--- src/rtl/adc_mavg_filter.sv ---
// Multi-channel boxcar (moving-average) filter for ADC sample streams.
// Each channel keeps a circular history and a running sum; the write pointer is shared.
module adc_mavg_filter #(
  parameter int N          = 14,
  parameter int CH         = 2,
  parameter int LOG2_DEPTH = 3,
  parameter int ROUND      = 0
) (
  input  logic            clk,
  input  logic            reset,
  input  logic            clear,
  input  logic            bypass,
  input  logic            in_valid,
  input  logic [CH*N-1:0] adc_data,
  output logic            out_valid,
  output logic [CH*N-1:0] filtered_data,
  output logic            primed
);

  localparam int DEPTH = 1 << LOG2_DEPTH;
  localparam int SW    = N + LOG2_DEPTH;
  localparam int WPW   = (LOG2_DEPTH > 0) ? LOG2_DEPTH : 1;
  localparam int FW    = LOG2_DEPTH + 1;
  localparam logic [SW:0] RND_ADD = (ROUND != 0) ? (SW+1)'(DEPTH / 2) : '0;
  localparam logic [SW:0] MAXW    = {{(LOG2_DEPTH+1){1'b0}}, {N{1'b1}}};

  logic [WPW-1:0] wp;
  logic [FW-1:0]  fill;
  logic [N-1:0]   hist   [CH][DEPTH];
  logic [SW-1:0]  sum    [CH];
  logic [SW-1:0]  sum_n  [CH];
  logic [SW:0]    rnd    [CH];
  logic [SW:0]    rnd_sh [CH];
  logic [N-1:0]   avg    [CH];
  logic           accept;

  assign accept = in_valid & ~clear;

  // Running-sum update: the sample leaving the window is the one about to be overwritten.
  always_comb begin
    for (int c = 0; c < CH; c++) begin
      sum_n[c]  = sum[c] + SW'(adc_data[c*N +: N]) - SW'(hist[c][wp]);
      rnd[c]    = {1'b0, sum_n[c]} + RND_ADD;
      rnd_sh[c] = rnd[c] >> LOG2_DEPTH;
      avg[c]    = (rnd_sh[c] > MAXW) ? {N{1'b1}} : rnd_sh[c][N-1:0];
    end
  end

  always_ff @(posedge clk) begin
    if (reset || clear) begin
      wp            <= '0;
      fill          <= '0;
      primed        <= 1'b0;
      out_valid     <= 1'b0;
      filtered_data <= '0;
      for (int c = 0; c < CH; c++) begin
        sum[c] <= '0;
        for (int d = 0; d < DEPTH; d++) hist[c][d] <= '0;
      end
    end else begin
      out_valid <= accept;
      if (accept) begin
        for (int c = 0; c < CH; c++) begin
          hist[c][wp] <= adc_data[c*N +: N];
          sum[c]      <= sum_n[c];
          filtered_data[c*N +: N] <= bypass ? adc_data[c*N +: N] : avg[c];
        end
        if (wp == WPW'(DEPTH - 1)) wp <= '0;
        else                       wp <= wp + 1'b1;
        // primed rises together with the out_valid of the DEPTH-th accept.
        if (fill != FW'(DEPTH)) fill <= fill + 1'b1;
        if (fill >= FW'(DEPTH - 1)) primed <= 1'b1;
      end
    end
  end

endmodule

--- config.mk ---
export PLATFORM = ihp-sg13g2
export DESIGN_NAME = adc_mavg_filter
export DESIGN_NICKNAME = d
export VERILOG_FILES = /design/src/rtl/adc_mavg_filter.sv
export SDC_FILE = /design/constraint.sdc
export NUM_CORES = 1
export LEC_CHECK = 0
export BUFFER_PORTS_ARGS = -buffer_cell sg13g2_buf_2
export CAP_MARGIN = 25
export CORE_MARGIN = 17
export CORE_UTILIZATION = 45
export CTS_CLUSTER_SIZE = 6
export DETAILED_ROUTE_END_ITERATION = 8
export GPL_TIMING_DRIVEN = 0
export HOLD_SLACK_MARGIN = 0.08
export SYNTH_ARGS = -nofsm -noshare
export SYNTH_HDL_FRONTEND = slang
export SYNTH_SLANG_ARGS = --single-unit
--- constraint.sdc ---
create_clock -name clk -period 3 [get_ports clk]
set_input_delay 0.15 -clock clk [delete_from_list [all_inputs] [get_ports clk]]
set_output_delay 0.15 -clock clk [all_outputs]
set_load 0.03 [all_outputs]
==> Yosys cells after proc, flatten, opt, wreduce, memory -nomap -nowiden <==
Memories as Yosys holds them, arrays and structs flattened.
Cells that the tools add are included.
{ "totals": {"regBits": 37, "ramBits": 258, "in_bits": 33, "output_inout_bits": 30, "word_cells": 498, "n_memories": 2} }
{ "classes": {"n_addsub": 6, "magnitude_cmp": 5, "n_eq_ne": 2, "n_mux": 245, "bitwise_logic": 229, "n_reduce_logical": 4} }
{ "memory_table": {"columns": ["name", "words", "width", "read_ports", "rd_clocked_by_memory_dff", "wr", "line_no", "source"], "rows": [
  ["hist", 2, 112, 2, 0, 2, "29", "logic [N-1:0] hist [CH][DEPTH];"],
  ["sum", 2, 17, 2, 0, 2, "30", "logic [SW-1:0] sum [CH];"]
]} }
{ "ops": {"columns": ["operator", "n"], "rows": [
  ["1-bit two-way mux", 229],
  ["1-bit OR", 226],
  ["14-bit two-way mux", 9],
  ["112-bit two-way mux", 1],
  ["14-bit binary-select mux with 3-bit select", 2],
  ["14-bit demux with 3-bit select", 1],
  ["17-bit by 14-bit adder with 17-bit output", 2],
  ["17-bit two-way mux", 2],
  ["17-bit by 14-bit subtractor with 17-bit output", 2],
  ["14-bit greater-than comparator, second input constant", 2],
  ["4-bit by 1-bit adder with 4-bit output, second input constant", 1],
  ["4-bit by 3-bit >= comparator with 1-bit output, second input constant", 1],
  ["4-bit >= comparator, second input constant", 1],
  ["4-bit by 1-bit less-than comparator with 1-bit output, second input constant", 1],
  ["4-bit != test, second input constant", 1],
  ["3-bit inverter with 4-bit output", 1],
  ["2-bit AND reduction", 2],
  ["3-bit by 1-bit adder with 3-bit output, second input constant", 1],
  ["3-bit == test, second input constant", 1],
  ["3-bit two-way mux", 1],
  ["1-bit bitwise AND", 1],
  ["1-bit logical AND", 1],
  ["1-bit logical OR", 1],
  ["1-bit inverter", 1]
]} }

==> Depth between registers and ports, before layout <==
Gate-level depths: netlist of run 1.
{ "logic_depth": {"ltp_word": 8, "ltp_mapped": 22, "depth_no_buf": 15} }

==> Worst setup path after synthesis of run 1 <==
OpenSTA, ideal clock, no wires.
{ "synth_timing": {"path_type": "register to register", "start": "reg wp[0]", "end": "reg filtered_data[26]", "setup_ps": 126, "arrival_time_ps": 2513, "setup_slack_ps": 361, "stages_incl_launch_ff": 19, "period_less_slack_ps": 2639, "path_cell_list": "dfrbpq_1 buf_8 mux2_1 mux2_1 a221oi_1 xnor2_1 a221oi_1 nor2_2 o21ai_1 buf_2 nand4_1 a21oi_2 nor3_1 o21ai_1 buf_4 a21oi_2 nor4_2 mux2_1 a21oi_1"} }
{ "synth_between": {"elab_chain_cells": 8} }
{ "synth_lines": {"columns": ["item", "line_no", "source"], "rows": [
  ["start, declared", "27", "logic [WPW-1:0] wp;"],
  ["start signal, assigned", "69", "else wp <= wp + 1'b1;"],
  ["3-bit inverter with 4-bit output (implied by the code) (*)", "42", "sum_n[c] = sum[c] + SW'(adc_data[c*N +: N]) - SW'(hist[c][wp]);"],
  ["14-bit binary-select mux with 3-bit select (*)", "42", null],
  ["14-bit two-way mux (implied by the code) (*) (2 in series)", "42", null],
  ["17-bit by 14-bit subtractor with 17-bit output (*)", "42", null],
  ["14-bit greater-than comparator", "45", "avg[c] = (rnd_sh[c] > MAXW) ? {N{1'b1}} : rnd_sh[c][N-1:0];"],
  ["14-bit two-way mux (*)", "45", null],
  ["14-bit two-way mux (*)", "66", "filtered_data[c*N +: N] <= bypass ? adc_data[c*N +: N] : avg[c];"],
  ["end signal, assigned by index", "66", null],
  ["end, declared", "16", "output logic [CH*N-1:0] filtered_data,"]
]} }
Every way passes the cells marked *; elsewhere a longest branch is shown, timed or not. The select of a mux whose other input is x is not followed.
A chain may end at the register's enable or synchronous reset.

==> Final worst setup path of run 1 <==
{ "layout_timing": {"start": "reg wp[0]", "end": "reg filtered_data[27]"} }
The elaborated chain is that of the path after synthesis.

==> results of run 1 <==
==> logic make-up (layout without fill, tap and decap cells) <==
group | Yosys count | count (layout) | share of synthesized area, %
xor gates and xnor gates | 106 | 106 | 4.78
buffers and inverters | 303 | 678 | 7.51
other | 1 | 295 | 0.0226
DFF | 295 | 295 | 44.9
AOI/OAI and AO/OA | 493 | 493 | 14.9
muxes | 96 | 96 | 7.65
and+or+nand+nor | 824 | 824 | 20.2
==> report_power, final <==
part | internal (uW) | switching (uW)
clock network | 2910 | 1380
registers | 5390 | 15.1
logic | 476 | 671
==> layer usage <==
metal,global-route usage [%],vias to the layer above,wire length [um]
Metal1,-,8379,-
Metal2,30.1,8150,42400
Metal3,19.3,802,38200
Metal4,1.55,18,7230
Metal5,0,-,77
==> area by class of cell <==
cell class | instances | area (um^2)
clock inverters | 2 | 16.3
tie cells | 295 | 2140
inverters | 74 | 408
fillers | 3839 | 30200
plain buffers | 216 | 2050
clock buffers | 65 | 2750
multi-input cells | 1519 | 15500
flip-flops and latches | 295 | 14500
repair buffers | 321 | 3110
==> worst min-delay path: cells and delay by family <==
| kind | cells | cell delay, ps |
|---|---|---|
| buf+inv | 3 | 210 |
| compound gates | 1 | 70 |
==> per-stage QoR <==
step / setup WS, ps / hold slack, ps / total power, uW / area (um^2)
after floorplan: 361 / 270 / 6130 / 34300
after global placement: -284 / 276 / 6340 / 34700
after detailed placement: -1890 / 283 / 6400 / 35800
after CTS: -102 / 106 / 10700 / 39800
after global routing: -312 / 122 / 11100 / 40500
final: -129 / 130 / 10800 / 40500
==> registers in the layout, indices dropped and copies added, names as in the netlist <==
| name | count |
|---|---|
| fill | 4 |
| filtered_data | 28 |
| hist | 224 |
| out_valid | 1 |
| primed | 1 |
| sum | 34 |
| wp | 3 |
==> synth_stat cells, types with 28 or more instances <==
| master | instances |
|---|---|
| nand2_1 | 547 |
| dfrbpq_1 | 295 |
| o21ai_1 | 293 |
| buf_1 | 186 |
| nor2_1 | 95 |
| a21oi_1 | 94 |
| xnor2_1 | 77 |
| inv_1 | 73 |
| mux2_1 | 59 |
| a22oi_1 | 51 |
| mux4_1 | 36 |
| a21o_1 | 31 |
| xor2_1 | 29 |
| nand3_1 | 28 |
==> what timing repair did <==
item                                   in CTS  in global routing
hold buffers                                1                  0
endpoints found under the hold margin       1                  0
setup endpoints to repair                 273                100
setup buffers                              82                 60
pin swaps                                  52                 57
resized for setup                         114                 66
==> how the worst max path moves through the flow <==
stage	startpoint	end	slack [ps]	cells past startpoint
after floorplan	wp[0]	filtered_data[26]	360	18
after CTS	wp[2]	sum[0][16]	-100	24
after global routing	wp[0]	filtered_data[26]	-310	22
final	wp[0]	filtered_data[27]	-130	23
after detailed placement	wp[2]	filtered_data[26]	-1890	22
after global placement	wp[0]	filtered_data[26]	-280	18
==> impl_metrics.py, run 1 <==
metrics = {
    "run_status": {
        "status": "complete, but fails checks",
        "violations": "setup timing",
    },
    "grt": {
        "grt_pass1_wl_mm": 128,
        "grt-ovfl-total": 0,
        "grt_start_max_net_pins": 9,
        "grt_pass1_vias": 16600,
        "grtUsageTotal_pct": 12.4,
        "antenna_found_initial": 0,
    },
    "cells_and_area": {
        "drive_gt1_share_pct": 10.6,
        "antenna_cells": 0,
        "fin_util_pct": 57.3,
        "stdcell_count": 2787,
        "fin_nets": 2814,
        "mostFrequentLayoutCell": "nand2_1",
        "final_cell_mix": "nand2_1, buf_1, tiehi",
        "area_delta_synth_final_pct": 25.8,
    },
    "setup_path": {
        "endpoint_kind": "flop",
        "worstRegToRegCells": 23,
        "critical_path_buf_inv_count": 8,
        "arrival_ps": 3350,
        "worstSetupPathType": "flop to flop",
        "worstPathRequired_ps": 3220,
        "critical_path.cell_chain": "buf_8 > buf_1 > buf_8 > mux2_1 > a22oi_1 > buf_2 > buf_1 > nand4_1 > a21oi_1 > nor3_2 > a21o_1 > a221oi_1 > buf_2 > nand4_1 > buf_2 > a21oi_2 > nor3_2 > o21ai_1 > buf_4 > a21oi_2 > nor4_2 > mux2_1 > a21oi_1",
        "critical_path.top_delay_family": "compound AO/OA/AOI/OAI gates",
        "rr_startpoint": "wp[0]",
        "startpoint_type": "flop",
        "critical_path.max_stage_delay_ps": 250,
        "crit_fanout": 5,
        "timing.reg2reg.setup_slack_ps": -130,
        "cp_slowest_cell": "nor4_2",
        "r2r-end": "filtered_data[27]",
        "cpMostUsedCell": "buf_2",
    },
    "clock_network": {
        "path_clk_slew_ps": 30,
        "clock-sinks": 295,
        "numCtsBuffers": 59,
        "cts_buffer_depth": 3,
        "cts_root_buf": "buf_8",
        "htree_levels": 3,
        "tritoncts": "built",
        "clkLatencyLatePin_ps": 340,
    },
    "floorplanning": {
        "die_h_um": 301,
        "coreArea_mm2": 0.0706,
        "ioPinCount": 63,
        "die-area_mm2": 0.0908,
        "tap_cells": 0,
        "initial_core_util_pct": 45.6,
        "fp.dieW_um": 301,
        "fp-row-count": 70,
    },
    "min_path": {
        "hp-class": "input pin to flop",
        "min_from": "adc_data[5]",
        "min_to": "hist[0][61]",
        "holdPathStages": 4,
    },
    "sta": {
        "grt_setup_unrepaired": "true",
        "tightest_slew_ps": 363,
        "fin_setup_tns_ps": -830,
        "hold_viol": 0,
        "slew_headroom_pct": 85.5,
        "min_period_ps": 3130,
        "slew_viol_final": 0,
        "fanout_violations": 0,
        "post-route-period-util_pct": 104,
        "finClkSkew_ps": 12.0,
        "setup_ws_ps": -129,
        "max_freq_mhz": 320,
        "setup_viol": 11,
    },
    "route": {
        "wirelength_mm": 87.9,
        "vias": 17300,
        "first_pass_iters": 7,
        "wl_per_cell_um": 31.5,
        "viasPerCell": 6.22,
        "ant_nets": 0,
        "drt_iter0_markers": 1302,
        "drc": 0,
    },
    "synth": {
        "avgSynthCellArea_um2": 15.2,
        "synth_flop_cell": "dfrbpq_1",
        "syn_inst": 2118,
        "synth_cell_types": 40,
        "netlist.area_leader.share_pct": 44.9,
        "synthTopCellsByArea": "dfrbpq_1, nand2_1, o21ai_1, mux4_1, buf_1",
        "synth_seq_area_share_pct": 44.9,
        "ys_ff_latch": 295,
        "ys_warn_count": 1,
        "yosysTopAreaCell": "dfrbpq_1",
        "netlist_area_mm2": 0.0322,
    },
    "place": {
        "port_buffers": 45,
        "gp_congestion": 0.440,
        "dp.cells": 2603,
        "post-dp-hpwl_mm": 67.7,
    },
    "pwr": {
        "cellLeakagePower_uw": 2.13,
        "cellPowerDensity_mw_per_mm2": 268,
        "irDropWorstVdd_v": 0.00958,
    },
    "job": {
        "maxCapViolations": 0,
    },
}
No activity file was read; power rests on OpenSTA's default activity.
==> run 2, diff against run 1 <==
--- a/config.mk
+++ b/config.mk
@@ -5,12 +5,13 @@
 export SDC_FILE = /design/constraint.sdc
 export NUM_CORES = 1
 export LEC_CHECK = 0
-export BUFFER_PORTS_ARGS = -buffer_cell sg13g2_buf_2
 export CAP_MARGIN = 25
+export CORE_ASPECT_RATIO = 1.4
 export CORE_MARGIN = 17
 export CORE_UTILIZATION = 45
 export CTS_CLUSTER_SIZE = 6
 export DETAILED_ROUTE_END_ITERATION = 8
+export DONT_BUFFER_PORTS = 1
 export GPL_TIMING_DRIVEN = 0
 export HOLD_SLACK_MARGIN = 0.08
 export SYNTH_ARGS = -nofsm -noshare
==> run 2 against run 1 <==
  * The run still ends with setup timing unresolved
  * Via count grew 0.63%
  * Die area grew 0.28%
  * Total power grew 2.3%
  * Maximum frequency shrank 1.8%
  * Wire length grew 4.9%
  * Hold slack lost 6.3 ps
  * First-iteration DRC count grew 27%
  * Sequential share of layout area grew 0.12 points
  * Core utilization shrank 0.33 points
  * Global-route usage grew 0.65 points
  * Register-to-register slack lost 60 ps
  * Critical path type unchanged
  * Critical endpoint is now filtered_data[26]
  * Largest cell class unchanged
==> impl_metrics.py, run 2 (synthesis results as in run 1) <==
metrics = {
    "floorplanning": {
        "die_h_um": 350,
        "initial_core_util_pct": 45.4,
        "fp.dieW_um": 260,
        "ioPinCount": 63,
        "coreArea_mm2": 0.0708,
        "fp-row-count": 83,
        "tap_cells": 0,
        "die-area_mm2": 0.0911,
    },
    "cells_and_area": {
        "nFillCells": 3829,
        "area_delta_synth_final_pct": 25.4,
        "multi_input_area_mm2": 0.0155,
        "reg.largest.list": "hist x224, sum x34, filtered_data x28",
        "mostFrequentLayoutCell": "nand2_1",
        "regArea_mm2": 0.0145,
        "antenna_cells": 0,
        "largest_reg_flops": 224,
        "drive_gt1_share_pct": 8.95,
        "regMostFlops": "hist",
        "final_cell_mix": "nand2_1, buf_1, dfrbpq_1, tiehi, o21ai_1",
        "fin_nets": 2776,
    },
    "setup_path": {
        "critical_path.top_delay_family": "compound AO/OA/AOI/OAI gates",
        "startpoint_type": "flop",
        "startpoint": "wp[2]",
        "cpMostUsedCell": "o21ai_1",
        "cp.depth": 21,
        "endpoint_kind": "flop",
        "cp_slowest_cell": "a221oi_1",
        "worstRegToRegCells": 21,
        "arrival_ps": 3330,
        "critical_path_buf_inv_count": 6,
        "timing.reg2reg.setup_slack_ps": -190,
        "worstPathRequired_ps": 3150,
        "rr_startpoint": "wp[2]",
        "critical_path.cell_chain": "buf_8 > buf_16 > buf_16 > buf_4 > mux4_1 > mux2_2 > xnor2_1 > o21ai_1 > a221oi_1 > nor2_2 > o21ai_1 > buf_2 > buf_1 > nand3_1 > a21oi_2 > nor3_1 > o21ai_1 > a21oi_1 > nor4_2 > mux2_1 > a21oi_1",
        "r2r-end": "filtered_data[26]",
        "worstSetupPathType": "flop to flop",
        "critical_path.max_stage_delay_ps": 240,
        "cp-endpoint": "filtered_data[26]",
        "crit_fanout": 6,
    },
    "grt": {
        "grt_pass1_vias": 16500,
        "grt-ovfl-total": 0,
        "grt_pass1_wl_mm": 132,
        "grt_start_max_net_pins": 9,
        "grtUsageTotal_pct": 13.1,
        "antenna_found_initial": 0,
    },
    "sta": {
        "fanout_violations": 0,
        "min_period_ps": 3190,
        "slew_headroom_pct": 86.7,
        "setup_ws_ps": -187,
        "post-route-period-util_pct": 106,
        "grt_setup_unrepaired": "true",
        "slew_viol_final": 0,
        "fin_setup_tns_ps": -1630,
        "tightest_slew_ps": 333,
        "max_freq_mhz": 314,
        "finClkSkew_ps": 9.72,
        "hold_viol": 0,
        "setup_viol": 15,
    },
    "route": {
        "ant_nets": 0,
        "drt_iter0_markers": 1657,
        "vias": 17500,
        "dr_wl_metal4_mm": 10.0,
        "wl_per_cell_um": 33.6,
        "first_pass_iters": 5,
        "dr_wl_metal3_mm": 35.4,
        "highest_layer": "Metal5",
        "wl_metal2_mm": 46.8,
        "drc": 0,
        "wirelength_mm": 92.3,
        "viasPerCell": 6.35,
    },
    "place": {
        "post-dp-hpwl_mm": 71.6,
        "gp_congestion": 0.482,
        "port_buffers": 0,
    },
    "pwr": {
        "cellLeakagePower_uw": 2.14,
        "irDropWorstVdd_v": 0.0111,
        "cellPowerDensity_mw_per_mm2": 275,
        "power_uw": 11100,
    },
    "clock_network": {
        "cts_root_buf": "buf_16",
        "clock-sinks": 295,
        "cts_buffer_depth": 3,
        "tritoncts": "built",
        "numCtsBuffers": 59,
        "htree_levels": 3,
        "path_clk_slew_ps": 20,
        "clkLatencyLatePin_ps": 290,
    },
    "job": {
        "maxCapViolations": 0,
    },
    "run_status": {
        "violations": "setup timing",
        "status": "complete, but fails checks",
    },
    "min_path": {
        "hp-class": "input pin to flop",
    },
}
-- run 2: cell count changes in the layout (fill, tap and decap cells not counted), sizes merged --
cell	before	now
dlygate4sd3	1	6
buf	601	558
-- run 2: routing by layer --
metal / GRT usage [%] / up-vias
Metal1: - / 8295
Metal2: 34.7 / 8225
Metal3: 17.6 / 924
Metal4: 2.22 / 15
Metal5: 0 / -
-- run 2: power by group --
group	total [uW]	switching, uW	internal, uW
logic	1100	655	447
clock network	4570	1420	3140
registers	5420	29.3	5390
-- run 2: timing repair --
| item | CTS | global route |
|---|---|---|
| setup endpoints to repair | 277 | 116 |
| pin swaps | 60 | 47 |
| hold endpoints to repair | 4 | 3 |
| hold buffers | 3 | 3 |
| setup buffers | 100 | 27 |
| gates resized for setup | 129 | 42 |
-- run 2: how the worst min path moves through the flow --
| stage | from | to | slack, ps | depth (start not counted) |
|---|---|---|---|---|
| after floorplan | hist[1][100] | hist[1][100] | 270 | 2 |
| after detailed placement | hist[0][43] | hist[0][43] | 280 | 2 |
| after global placement | hist[0][43] | hist[0][43] | 280 | 2 |
| after global routing | adc_data[13] | hist[0][111] | 100 | 3 |
| after CTS | adc_data[5] | hist[0][47] | 80 | 3 |
| final | adc_data[9] | hist[0][93] | 120 | 3 |
-- run 2: final cells by class --
cell class	instances	share of cell area, %
Timing Repair Buffer	279	6.70
Multi-Input combinational cell	1519	38.5
Buffer	220	5.27
Sequential cell	295	35.8
Tie cell	295	5.31
Inverter	74	1.01
Clock buffer	65	7.31
Clock inverter	2	0.0405
-- run 2: worst register-to-register path: stages, from the launching register on --
cell	delay (ps)
dfrbpq_1	190
buf_8	90
buf_16	80
buf_16	70
buf_4	130
mux4_1	170
mux2_2	210
xnor2_1	130
o21ai_1	90
a221oi_1	240
nor2_2	100
o21ai_1	140
buf_2	130
buf_1	80
nand3_1	150
a21oi_2	170
nor3_1	80
o21ai_1	200
a21oi_1	130
nor4_2	210
mux2_1	210
a21oi_1	80
-- run 2: metrics by stage --
stage	hold slack [ps]	setup slack (ps)	utilization [%]	std cells	instance area (um^2)
2_1_floorplan	270	361	-	2412	34300
3_3_place_gp	281	-410	48.5	2412	34300
3_5_place_dp	284	-1820	50.0	2558	35400
4_1_cts	81.3	-97.1	56.5	2722	40000
5_1_grt	96.8	-367	57.0	2749	40300
6_report	124	-187	57.0	2749	40300
